### config.mk
export PLATFORM = ihp-sg13g2
export DESIGN_NAME = vga_fb_arbiter
export DESIGN_NICKNAME = d
export VERILOG_FILES = /design/src/rtl/vga_pkg.sv /design/src/rtl/vga_wr_fifo.sv /design/src/rtl/vga_fb_arbiter.sv
export SDC_FILE = /design/constraint.sdc
export NUM_CORES = 1
export LEC_CHECK = 0
export BUFFER_PORTS_ARGS = -buffer_cell sg13g2_buf_2
export CORE_ASPECT_RATIO = 1.2
export CORE_UTILIZATION = 55
export DETAILED_ROUTE_END_ITERATION = 16
export HOLD_SLACK_MARGIN = 0.02
export PLACE_DENSITY = 0.77
export SLEW_MARGIN = 10
export SYNTH_ARGS = -nofsm -noshare
export SYNTH_HDL_FRONTEND = slang
export SYNTH_HIERARCHICAL = 1
export SYNTH_SLANG_ARGS = --single-unit
### constraint.sdc
create_clock -name clk -period 5.1 [get_ports clk]
set_clock_uncertainty 0.2 [all_clocks]
set_input_delay 1.02 -clock clk [delete_from_list [all_inputs] [get_ports clk]]
set_output_delay 1.02 -clock clk [all_outputs]
set_load 0.01 [all_outputs]
### src/rtl/vga_pkg.sv
// Shared framebuffer definitions used by the arbiter, timing generator and drawing engine.
package vga_pkg;
  localparam int DATA_W = 12;
  localparam int ADDR_W = 17;
  localparam logic [DATA_W-1:0] CLEAR_COLOR = 12'h000;

  typedef enum logic {CLEAR, RUN} fb_state_e;
endpackage

### src/rtl/vga_wr_fifo.sv
// Write-request buffer: synchronous FIFO with full/empty flags, combinational head.
module vga_wr_fifo #(
  parameter int W     = 29,
  parameter int DEPTH = 4
) (
  input  logic         clk,
  input  logic         reset,
  input  logic         push,
  input  logic         pop,
  input  logic [W-1:0] din,
  output logic [W-1:0] dout,
  output logic         full,
  output logic         empty
);
  localparam int PW = (DEPTH > 1) ? $clog2(DEPTH) : 1;

  logic [W-1:0] mem [DEPTH];
  logic [PW:0]  wr_ptr, rd_ptr;
  logic         do_push, do_pop;

  // Extra pointer bit separates full from empty when the indices match.
  assign empty   = (wr_ptr == rd_ptr);
  assign full    = (wr_ptr[PW] != rd_ptr[PW]) && (wr_ptr[PW-1:0] == rd_ptr[PW-1:0]);
  assign dout    = mem[rd_ptr[PW-1:0]];
  assign do_push = push && !full;
  assign do_pop  = pop && !empty;

  always_ff @(posedge clk) begin
    if (!reset) begin
      wr_ptr <= '0;
      rd_ptr <= '0;
    end else begin
      if (do_push) wr_ptr <= wr_ptr + 1'b1;
      if (do_pop)  rd_ptr <= rd_ptr + 1'b1;
    end
  end

  always_ff @(posedge clk) begin
    if (do_push) mem[wr_ptr[PW-1:0]] <= din;
  end
endmodule

### src/rtl/vga_fb_arbiter.sv
// Single-port framebuffer arbiter: scan-out reads first, then post-reset clear, then buffered writes.
module vga_fb_arbiter #(
  parameter int                DATA_W       = vga_pkg::DATA_W,
  parameter int                ADDR_W       = vga_pkg::ADDR_W,
  parameter int                DEPTH        = 76800,
  parameter int                FIFO_DEPTH   = 4,
  parameter logic [DATA_W-1:0] CLEAR_COLOR  = vga_pkg::CLEAR_COLOR,
  parameter int                STARVE_LIMIT = 1024
) (
  input  logic              clk,
  input  logic              reset,
  input  logic              rd_req,
  input  logic [ADDR_W-1:0] rd_addr,
  output logic [DATA_W-1:0] rd_data,
  output logic              rd_valid,
  input  logic              wr_valid,
  output logic              wr_ready,
  input  logic [ADDR_W-1:0] wr_addr,
  input  logic [DATA_W-1:0] wr_data,
  output logic              mem_en,
  output logic              mem_we,
  output logic [ADDR_W-1:0] mem_addr,
  output logic [DATA_W-1:0] mem_wdata,
  input  logic [DATA_W-1:0] mem_rdata,
  output logic              busy_clear,
  output logic              wr_starved
);
  import vga_pkg::*;

  localparam int                STAGES  = 1;
  localparam int                FW      = ADDR_W + DATA_W;
  localparam logic [ADDR_W:0]   DEPTH_X = (ADDR_W+1)'(DEPTH);
  localparam logic [ADDR_W-1:0] LAST    = ADDR_W'(DEPTH - 1);
  localparam int                SC_W    = $clog2(STARVE_LIMIT + 1);
  localparam logic [SC_W-1:0]   SLIM    = SC_W'(STARVE_LIMIT);

  fb_state_e         state, state_nx;
  logic [ADDR_W-1:0] clr_ptr;
  logic              clr_inc, pop, push;
  logic              fifo_full, fifo_empty;
  logic [FW-1:0]     head;
  logic [ADDR_W-1:0] head_addr;
  logic [DATA_W-1:0] head_data;
  logic              rd_inr, head_inr;
  logic [STAGES:0]   vld_pipe;
  logic              inr_q;
  logic [SC_W-1:0]   starve_cnt, starve_nx;

  vga_wr_fifo #(.W(FW), .DEPTH(FIFO_DEPTH)) u_fifo (
    .clk   (clk),
    .reset (reset),
    .push  (push),
    .pop   (pop),
    .din   ({wr_addr, wr_data}),
    .dout  (head),
    .full  (fifo_full),
    .empty (fifo_empty)
  );

  assign head_addr  = head[FW-1:DATA_W];
  assign head_data  = head[DATA_W-1:0];
  assign rd_inr     = ({1'b0, rd_addr} < DEPTH_X);
  assign head_inr   = ({1'b0, head_addr} < DEPTH_X);
  // A pop this cycle does not free a slot for this cycle's push.
  assign wr_ready   = reset && (state == RUN) && !fifo_full;
  assign push       = wr_valid && wr_ready;
  assign busy_clear = (state == CLEAR);
  assign rd_valid   = vld_pipe[STAGES];

  always_ff @(posedge clk) begin
    if (!reset) state <= CLEAR;
    else        state <= state_nx;
  end

  always_comb begin
    state_nx  = state;
    mem_en    = 1'b0;
    mem_we    = 1'b0;
    mem_addr  = rd_addr;
    mem_wdata = head_data;
    pop       = 1'b0;
    clr_inc   = 1'b0;
    if (!reset) begin
      state_nx = CLEAR;
    end else if (rd_req) begin
      mem_en = rd_inr;
    end else if (state == CLEAR) begin
      mem_en    = 1'b1;
      mem_we    = 1'b1;
      mem_addr  = clr_ptr;
      mem_wdata = CLEAR_COLOR;
      clr_inc   = 1'b1;
      if (clr_ptr == LAST) state_nx = RUN;
    end else if (!fifo_empty) begin
      // Out-of-range entries are retired without touching memory.
      pop      = 1'b1;
      mem_en   = head_inr;
      mem_we   = head_inr;
      mem_addr = head_addr;
    end
  end

  always_ff @(posedge clk) begin
    if (!reset)       clr_ptr <= '0;
    else if (clr_inc) clr_ptr <= clr_ptr + 1'b1;
  end

  // Out-of-range reads still return a result, forced to zero.
  always_ff @(posedge clk) begin
    if (!reset) begin
      vld_pipe <= '0;
      inr_q    <= 1'b0;
      rd_data  <= '0;
    end else begin
      vld_pipe <= {vld_pipe[STAGES-1:0], rd_req};
      inr_q    <= rd_inr;
      if (vld_pipe[STAGES-1]) rd_data <= inr_q ? mem_rdata : '0;
    end
  end

  always_comb begin
    starve_nx = starve_cnt;
    if (pop)                                             starve_nx = '0;
    else if (rd_req && !fifo_empty && starve_cnt != SLIM) starve_nx = starve_cnt + 1'b1;
  end

  always_ff @(posedge clk) begin
    if (!reset) begin
      starve_cnt <= '0;
      wr_starved <= 1'b0;
    end else begin
      starve_cnt <= starve_nx;
      if (starve_nx == SLIM) wr_starved <= 1'b1;
    end
  end
endmodule

# Word level (Yosys, flattened, before mapping)
# Memory sizes are Yosys's and may differ from the RTL's. A register that Yosys moved wholly into a read port is not among the register bits.
# Cells that the tools add are included.
# classes
n_addsub,4
order_cmp,2
eq_ne,6
muxes,29
n_bitwise,1
n_reduce_logical,10
# op_table
operator,n
17-bit 2-to-1 mux,4
12-bit 2-to-1 mux,4
17-bit < comparator (second input constant),2
11-bit 2-to-1 mux,2
17-bit by 1-bit adder with 17-bit output (second input constant),1
17-bit equality test (second input constant),1
1-bit 2-to-1 mux,17
11-bit by 1-bit adder with 11-bit output (second input constant),1
11-bit equality test (second input constant),1
11-bit != test (second input constant),1
1-bit logical AND,8
3-bit by 1-bit adder with 3-bit output (second input constant),2
2-bit 2-to-1 mux,2
3-bit equality test,1
2-bit equality test,1
1-bit logical NOT,2
1-bit != test,1
1-bit inverter,1
# word_totals
ff_bits,51
ramBits,116
input_bits,62
out_inout_bits,47
elab_cells,62
n_memories,1
# mem_list
name,depth,word_bits,read_ports,rd_clocked_by_memory_dff,write_ports,line_no,text
u_fifo.mem,4,29,1,1,1,vga_wr_fifo.sv:17,logic [W-1:0] mem [DEPTH];

# Depth between registers and ports, before layout
# Gate-level depths: netlist of run 1.
# depth
depth_word,8
depth_mapped,9
depth_no_buf,7

# By module
# Netlist of run 1, hierarchy kept.
# by_module_without_submodules
module,instances,cells_per_inst,area_per_inst_um2,seq_area_each_um2
vga_wr_fifo,1,325,10031.8,6074.6
vga_fb_arbiter,1,328,4951.5,2204.5

# Worst setup path after synthesis of run 1
# No wires, ideal clock.
# synth_path
path_kind,in2out
startpoint,input port rd_req
endpoint,output port mem_wdata[10]
arrival_ns,1.683
t_required_ns,3.880
setup_slack_ns,2.197
cell_stages,5
n_path_buf,2
path_cell_list,nand2b_2 nor2_1 buf_2 buf_1 nor2b_1
# synth_between
elab_chain_cells,2
# synth_rtl
element,line_no,text
start: declaration,vga_fb_arbiter.sv:12,"input logic rd_req,"
12-bit 2-to-1 mux,vga_fb_arbiter.sv:85,end else if (rd_req) begin
12-bit 2-to-1 mux,vga_fb_arbiter.sv:83,if (!reset) begin
end: declaration,vga_fb_arbiter.sv:23,"output logic [DATA_W-1:0] mem_wdata,"
# No other way between the ends.

==> results of run 1 <==
-- registers in the layout (all words and copies together) (netlist names), named ones only --
signal,flops
u_fifo/mem,116
clr_ptr,17
rd_data,12
starve_cnt,11
u_fifo/rd_ptr,3
u_fifo/wr_ptr,3
vld_pipe,2
inr_q,1
state,1
wr_starved,1
-- path summary, 6_finish.rpt --
check	from	end	slack [ps]	depth (start not counted)
worst min register to register	u_fifo/mem[3][13]	u_fifo/mem[3][13]	110	1
worst min-delay path	u_fifo/mem[3][13]	u_fifo/mem[3][13]	110	1
worst max-delay path	flip-flop	mem_en	1490	9
worst max register to register	u_fifo/wr_ptr[0]	u_fifo/mem[3][4]	2710	9
-- through the flow --
step	utilization, %	hold slack [ps]
2_1_floorplan	-	83.8
3_3_place_gp	63.8	94.3
3_5_place_dp	63.8	110
4_1_cts	69.7	118
5_1_grt	69.7	124
6_report	69.7	115
-- placed cells by master, fill, tap and decap left out, drive strengths merged, types with 13 or more instances in the layout --
cell type,Yosys,routed
mux2,117,117
o21ai,30,30
a21oi,15,15
xor2,17,17
nor2b,29,29
and2,13,13
mux4,29,29
a22oi,47,47
nand2,20,20
inv,11,20
dfrbpq,169,169
nor2,41,41
nand3,16,16
tiehi,2,169
buf,39,205
-- critical path, cell delays in order (launching register included) --
cell      delay (ps)
dfrbpq_1         410
buf_2            300
buf_1            380
mux4_1           350
nor2_1            80
o21ai_1           60
a21o_1           120
a21oi_1          120
a21o_1           110
buf_2             80
-- logic make-up (layout without fill, tap and decap cells) --
kind of cell,after synthesis,in the layout,synth area share [%]
DFF,169,169,55.3
and+or+nand+nor,162,162,10.1
muxes,146,146,21.7
AOI/OAI and AO/OA,97,97,6.58
buffers and inverters,50,225,3.66
xor gates and xnor gates,27,27,2.62
other,2,169,0.0969
-- layer usage --
metal / routed length, um / vias up / global-route usage [%]
Metal3: 11100 / 60 / 13.5
Metal4: 400 / 0 / 0
Metal5: 0 / - / 0
Metal1: - / 3054 / -
Metal2: 14600 / 2508 / 22.9
-- layout make-up --
class	instances	area share, %
Timing Repair Buffer	156	7.15
Multi-Input combinational cell	432	33.0
Clock buffer	49	8.09
Clock inverter	9	0.263
Tie cell	169	6.60
Sequential cell	169	44.5
Inverter	11	0.322
-- power by group --
group	switching, mW	internal (mW)
Clock	0.426	0.935
Combinational	0.0500	0.0274
Sequential	0.00168	1.80
==> run metrics, run 1 <==
Core Rows=47; share of the synthesized area in the top cell type=a little under three fifths; crit start category=flip-flop; worst path required time=3880 ps; H-Tree Depth=5; final setup TNS=0 ps; All-Layer GR Usage=8.86%; largest net degree at the start of global routing=17; Die Ht=216 um; Avg Cell Area, Syn=22.9 sq um; final-report hold violation count=0; Port-buffer cells=108; normalized max-slew margin=82.7%; share of cells above drive strength 1=18.2%; clk root buf=buf_8; number of fill cells=around 1200; hold_buf cts=0; Distinct cells, synth=37; worst slack at placement=between 1500 and 2000 ps; Die X=186 um; fin nets=1050; Die Footprint=40100 sq um; mapped cell area=around 15000 sq um; tapcell count=0; crit path max fanout=8; GP Congestion=0.501; Crit. End Element=output pin; Period minus WS final=around 3600 ps; synth-to-layout area growth=24.1%; max-fanout violation count=1; count of pins over their slew limit=0; routed vias=5622; first-pass GRT wire length=40800 um; yosys warns=4; fin crit share=a little over two thirds; post-route cell area=18600 sq um; worst-skew pair later-pin latency=380 ps; count of final setup violators=0; grt ovf=0; Via density=5.65; placed cells=937; overall power=3.24 mW; post-route ant nets=0; setup bufs post-CTS=0; Cell Count, Final, Fillers Out=995; Synth Instances=653; CP arrival=~2400 ps; register area=8280 sq um; status=complete, but fails checks; Starting Density=56.1%; WL final=between 20000 and 30000 um; initial antenna violation count=0; vias in the first global route=just over 6000; Max-cap violations=0; Pre-Repair DR Iteration Count=4; DP Area=between 15000 and 20000 sq um; clock sinks=169; WS Path Type=flip-flop to output pin; actual slew at the worst max-slew pin=approximately 430 ps; multi-input combinational cell area=6140 sq um; Initial DRC Count=251; P_leak=between 600 and 700 nW; Detailed Place HPWL=19900 um; Commonest cells post-synth=dfrbpq_1, mux2_1, a22oi_1; diode count=0; pwr dens=between 150 and 200 nW/um^2; IO Count=109; Synth area leaders=dfrbpq_1, mux2_1, mux4_1; Max VDD drop=around 1.5 mV; most common cell in the synthesized netlist=dfrbpq_1; drt drc=0; Num CTS Buffers=49; cell taking the most area after synthesis=dfrbpq_1; RSZ-0062 raised after global routing=false; #FFs+latches synth=approximately 170; post-CTS sizing=0; setup ws final=1490 ps; sequential element share of the synthesized area=approximately 55%; DR WL/cell=26.2 um; HP Class=flip-flop to flip-flop; failing checks=fanout limit; clk slew on worst S/H paths=30 ps; Clock Tree Buf Depth=3; Main synth FF type=dfrbpq_1; CTS tree=built; maximum clock frequency=277 MHz; core area=26700 sq um
Power figures use the tool's default switching activity.
==> run 2: changes to the inputs <==
==> constraint.sdc (replaced) <==
create_clock -name clk -period 3.4 [get_ports clk]
set_clock_uncertainty 0.2 [all_clocks]
set_input_delay 0.68 -clock clk [delete_from_list [all_inputs] [get_ports clk]]
set_output_delay 0.68 -clock clk [all_outputs]
set_load 0.01 [all_outputs]
==> run 2 against run 1 <==
Effect of this change: the run still ends with fanout limit unresolved; via count fell by 0.27%; flip-flop and latch count did not move; die area did not move; first-iteration DRC count rose by 4.4%.
==> run metrics, run 2 (synthesis gave the netlist of run 1 again) <==
status=complete, but fails checks; failing checks=fanout limit; critical path's slowest cell=dfrbpq_1; placed cells=939 (+0.21%); Starting Density=56.1% (unchanged); worst-skew pair later-pin latency=380 ps (about the same); max reg flops=116 (unchanged); Max VDD drop=2.91 mV (+95%); Clock Tree Buf Depth=3 (unchanged); initial antenna violation count=0 (unchanged); HP Class=flip-flop to flip-flop; register area=8280 sq um (unchanged); setup bufs post-CTS=0 (unchanged); largest net degree at the start of global routing=17 (unchanged); WL final=25900 um (-0.51%); Period minus WS final=2840 ps; vias in the first global route=5978 (-1.7%); count of pins over their slew limit=0 (unchanged); Die Footprint=40100 sq um (unchanged); fin crit share=83.6%; count of final setup violators=0 (unchanged); final-report hold violation count=0 (unchanged); hold_buf cts=0 (unchanged); Sw Ratio=14.8% (+0.044 points); Crit. End Element=output pin; CP cell instances=buf_2 > mux4_1 > a21oi_1 > o21ai_1 > a21o_1 > a21oi_1 > a21o_1 > buf_2; Initial DRC Count=262 (+4.4%); Detailed Place HPWL=19600 um (-1.4%); H-Tree Depth=5 (unchanged); All-Layer GR Usage=8.77% (-0.089 points); DR WL/cell=26.0 um (-0.71%); grt ovf=0 (unchanged); routed vias=5607 (-0.27%); r2r setup slk=1310 ps (-1400 ps); final setup TNS=0 ps (unchanged); maximum clock frequency=between 300 and 400 MHz; max-fanout violation count=1 (unchanged); clk slew on worst S/H paths=30 ps (about the same); GP Congestion=0.503 (+0.34%); FF-to-FF Start=u_fifo/wr_ptr[0]; IO Count=109 (unchanged); clock power share=42.0% (about the same); most frequent cells in the layout=dfrbpq_1, tiehi, buf_2; fin nets=1052 (+0.19%); post-route ant nets=0 (unchanged); Max-cap violations=0 (unchanged); Finished Core Util=69.7% (about the same); actual slew at the worst max-slew pin=471 ps (+37.3 ps); DP Area=17100 sq um (+0.11%); pwr dens=261 nW/um^2 (+50%); worst reg-to-reg path cell count=8 (-1); Die Ht=216 um (unchanged); drt drc=0 (unchanged); Num CTS Buffers=49 (unchanged); tapcell count=0 (unchanged); Core Rows=47 (unchanged); worst reg2reg endpoint=u_fifo/mem[2][8]; multi-input combinational cell area=6140 sq um (unchanged); number of fill cells=1126 (-4.2%); normalized max-slew margin=81.2% (-1.5 points); post-route cell area=18600 sq um (about the same); Via density=5.62 (-0.47%); sequential share of power=55.6% (about the same); Internal Power=4.14 mW (+50%); crit path max fanout=8 (unchanged); Port-buffer cells=108 (unchanged); core area=26700 sq um (unchanged); worst path required time=2520 ps (-1360 ps); Setup crit end=mem_en; Combinational Power Share=2.4% (about the same); WS Path Type=flip-flop to output pin; switching pwr=0.719 mW (+51%); CTS tree=built; RSZ-0062 raised after global routing=false; synth-to-layout area growth=24.2% (about the same); CP arrival=1960 ps (-430 ps); Cell Count, Final, Fillers Out=997 (+0.20%); clock sinks=169 (unchanged); first-pass GRT wire length=40100 um (-1.7%); Die X=186 um (unchanged); Pre-Repair DR Iteration Count=4 (unchanged); P_leak=639 nW (+1.9%); share of cells above drive strength 1=18.4% (+0.16 points); slowest stage delay, CP=400 ps (about the same); crit start category=flip-flop; post-CTS sizing=0 (unchanged); diode count=0 (unchanged); clk root buf=buf_8
## run 2: changes by cell type in the layout (fill, tap and decap cells not counted), sizes merged
cell | before | now
buf | 205 | 207
## run 2: critical path: cells and delay by family, from the launching register on
family / cells / cell delay [ps]
AOI/OAI and AO/OA: 5 / 530
DFF: 1 / 400
buffers and inverters: 2 / 360
muxes: 1 / 310
## run 2: power groups by stage
stage / logic (mW) / registers [mW] / clock network (mW)
2_1_floorplan: 0.0528 / 2.73 / 0
5_1_grt: 0.131 / 2.70 / 2.16
3_3_place_gp: 0.113 / 2.73 / 0
6_report: 0.117 / 2.70 / 2.04
3_5_place_dp: 0.113 / 2.73 / 0
4_1_cts: 0.114 / 2.70 / 2.06
## run 2: worst min-delay path by stage
| stage | from | end | slack, ps | cells past startpoint |
|---|---|---|---|---|
| global placement | rd_data[10] | rd_data[10] | 100 | 2 |
| finish | u_fifo/mem[1][8] | u_fifo/mem[1][8] | 110 | 1 |
| CTS | u_fifo/mem[3][14] | u_fifo/mem[3][14] | 120 | 1 |
| floorplan | clr_ptr[11] | clr_ptr[11] | 80 | 1 |
| detailed placement | rd_data[10] | rd_data[10] | 100 | 2 |
| global route | u_fifo/mem[1][21] | u_fifo/mem[1][21] | 120 | 1 |
## run 2: layer usage
metal   track usage (%)  vias up  routed length (um)
Metal5                0        -                   0
Metal2             21.7     2489               14200
Metal4           0.0560        0                 302
Metal3             14.1       59               11400
Metal1                -     3059                   -
## run 2: stage by stage
step / hold WS, ps / power, mW / setup slack (ps)
floorplan: 83.8 / 2.78 / 1140
global placement: 96.7 / 2.84 / 759
detailed placement: 100 / 2.84 / 662
CTS: 118 / 4.88 / 514
global route: 122 / 4.99 / 415
finish: 115 / 4.86 / 558
## run 2: final cells by class
cell class                 count  area share (%)
timing repair buffer         158            7.24
sequential                   169            44.5
clock inverter                 9           0.263
clock buffer                  49            8.08
multi-input combinational    432            33.0
tie                          169            6.59
inverter                      11           0.322
==> run 3: changes to the inputs <==
==> constraint.sdc (replaced) <==
create_clock -name clk -period 2.95 [get_ports clk]
set_clock_uncertainty 0.2 [all_clocks]
set_input_delay 0.59 -clock clk [delete_from_list [all_inputs] [get_ports clk]]
set_output_delay 0.59 -clock clk [all_outputs]
set_load 0.01 [all_outputs]
==> run 3 against run 2 <==
Effect of this change: the flow still finishes with violations (fanout limit); global-route usage is essentially flat; sequential power grew 16%; sequential share of layout area shrank 0.13 points; clock power grew 15%; count of clock-buffer cells in the layout is the same; flip-flop and latch count is the same; combinational power grew 15%; register-to-register slack lost 430 ps; critical path depth shrank 2; die area is the same; worst hold slack is essentially flat.
==> run metrics, run 3 (synthesis gave the netlist of run 1 again) <==
drt drc=0 (unchanged); CTS tree=built; WL final=26100 um (+0.95%); DR WL/cell=26.1 um (+0.45%); multi-input combinational cell area=6140 sq um (unchanged); worst hold path depth=1 (unchanged); hold path start=u_fifo/mem[0][23]; Internal Power=4.78 mW (+15%); max reg flops=116 (unchanged); r2r setup slk=880 ps (-430 ps); Pre-Repair DR Iteration Count=4 (unchanged); post-route ant nets=0 (unchanged); CP arrival=1850 ps (-110 ps); most frequent cells in the layout=dfrbpq_1, tiehi, buf_2; Detailed Place HPWL=20200 um (+3.0%); worst path required time=2160 ps (-360 ps); final-report hold violation count=0 (unchanged); failing checks=fanout limit; Hold EP=u_fifo/mem[0][23]; post-CTS sizing=0 (unchanged); hold_buf cts=0 (unchanged); share of cells above drive strength 1=18.8% (+0.41 points); Core Rows=47 (unchanged); grt ovf=0 (unchanged); core area=26700 sq um (unchanged); pwr dens=300 nW/um^2 (+15%); first-pass GRT wire length=40300 um (+0.43%); Starting Density=56.1% (unchanged); IO Count=109 (unchanged); Die X=186 um (unchanged); P_leak=629 nW (-1.5%); clk root buf=buf_8; fin nets=1057 (+0.48%); number of fill cells=1162 (+3.2%); FF-to-FF Start=u_fifo/wr_ptr[0]; Sw Ratio=14.7% (-0.066 points); Clock Tree Buf Depth=3 (unchanged); Crit. End Element=output pin; Num CTS Buffers=49 (unchanged); Initial DRC Count=308 (+18%); routed vias=5688 (+1.4%); setup bufs post-CTS=0 (unchanged); Period minus WS final=2640 ps; final setup TNS=0 ps (unchanged); actual slew at the worst max-slew pin=477 ps (+6.03 ps); Die Footprint=40100 sq um (unchanged); All-Layer GR Usage=8.81% (+0.035 points); normalized max-slew margin=81.0% (-0.24 points); synth-to-layout area growth=24.6%; clock sinks=169 (unchanged); fin crit share=89.6%; GP Congestion=0.497 (-1.2%); worst reg2reg endpoint=u_fifo/mem[2][3]; RSZ-0062 raised after global routing=false; clk slew on worst S/H paths=30 ps (about the same); count of final setup violators=0 (unchanged); overall power=5.60 mW (+15%); maximum clock frequency=378 MHz; crit path max fanout=8 (unchanged); status=complete, but fails checks; largest net degree at the start of global routing=17 (unchanged); sequential share of power=55.6% (about the same); Max-cap violations=0 (unchanged); worst reg-to-reg path cell count=8 (unchanged); HP Class=flip-flop to flip-flop; max-fanout violation count=1 (unchanged); count of pins over their slew limit=0 (unchanged); H-Tree Depth=5 (unchanged); vias in the first global route=6072 (+1.6%); initial antenna violation count=0 (unchanged); diode count=0 (unchanged); Via density=5.68 (+0.94%); crit start category=flip-flop; Die Ht=216 um (unchanged); worst-skew pair later-pin latency=380 ps (about the same); Combinational Power Share=2.4% (about the same); WS Path Type=flip-flop to output pin; switching pwr=0.824 mW (+15%); Max VDD drop=12.1 mV (+320%); clock power share=42.0% (about the same); Port-buffer cells=108 (unchanged); register area=8280 sq um (unchanged); tapcell count=0 (unchanged)
## run 3: cell count changes in the layout (fill, tap and decap cells not counted)
cell   delta
buf_2     +3
buf_4     +2
## run 3: worst max-delay path, stage by stage (launching register included)
cell and delay [ps]:
dfrbpq_1 380, buf_1 400, mux4_1 260, nor2b_1 150, a22oi_1 80, o21ai_1 110, buf_2 110
## run 3: metal layers
layer / GRT usage, % / routed length [um] / up-vias
Metal5: 0 / 0 / -
Metal4: 0.0448 / 363 / 0
Metal3: 13.4 / 11200 / 73
Metal2: 22.8 / 14600 / 2547
Metal1: - / - / 3068
## run 3: cell type report
cell class | count | share of cell area, %
clock buffer | 49 | 8.06
clock inverter | 9 | 0.262
inverter | 11 | 0.321
multi-input combinational | 432 | 32.9
sequential | 169 | 44.4
tie | 169 | 6.57
timing repair buffer | 163 | 7.52
## run 3: how the worst max path moves through the flow
stage	slack, ps	from	cells after the start	endpoint
after floorplan	780	flip-flop	8	mem_en
after global placement	580	rd_req	7	mem_addr[10]
after detailed placement	560	rd_req	7	mem_addr[6]
after CTS	250	flip-flop	6	mem_addr[6]
after global routing	160	flip-flop	6	mem_addr[0]
final	310	flip-flop	6	mem_addr[6]
## run 3: metrics by stage
stage | area [sq um] | std cells | setup slack [ps] | hold slack [ps] | utilization (%)
after floorplan | 16200 | 820 | 781 | 83.8 | -
after global placement | 17100 | 944 | 577 | 93.7 | 64.1
after detailed placement | 17100 | 944 | 556 | 111 | 64.1
after CTS | 18700 | 1002 | 245 | 118 | 69.9
after global routing | 18700 | 1002 | 159 | 126 | 69.9
final | 18700 | 1002 | 307 | 115 | 69.9
## run 3: power groups by stage
stage	Clock [mW]	Combinational (mW)	Sequential (mW)
detailed placement	0	0.131	3.14
finish	2.35	0.135	3.12
global placement	0	0.129	3.14
CTS	2.38	0.131	3.11
global route	2.49	0.151	3.11
floorplan	0	0.0608	3.14
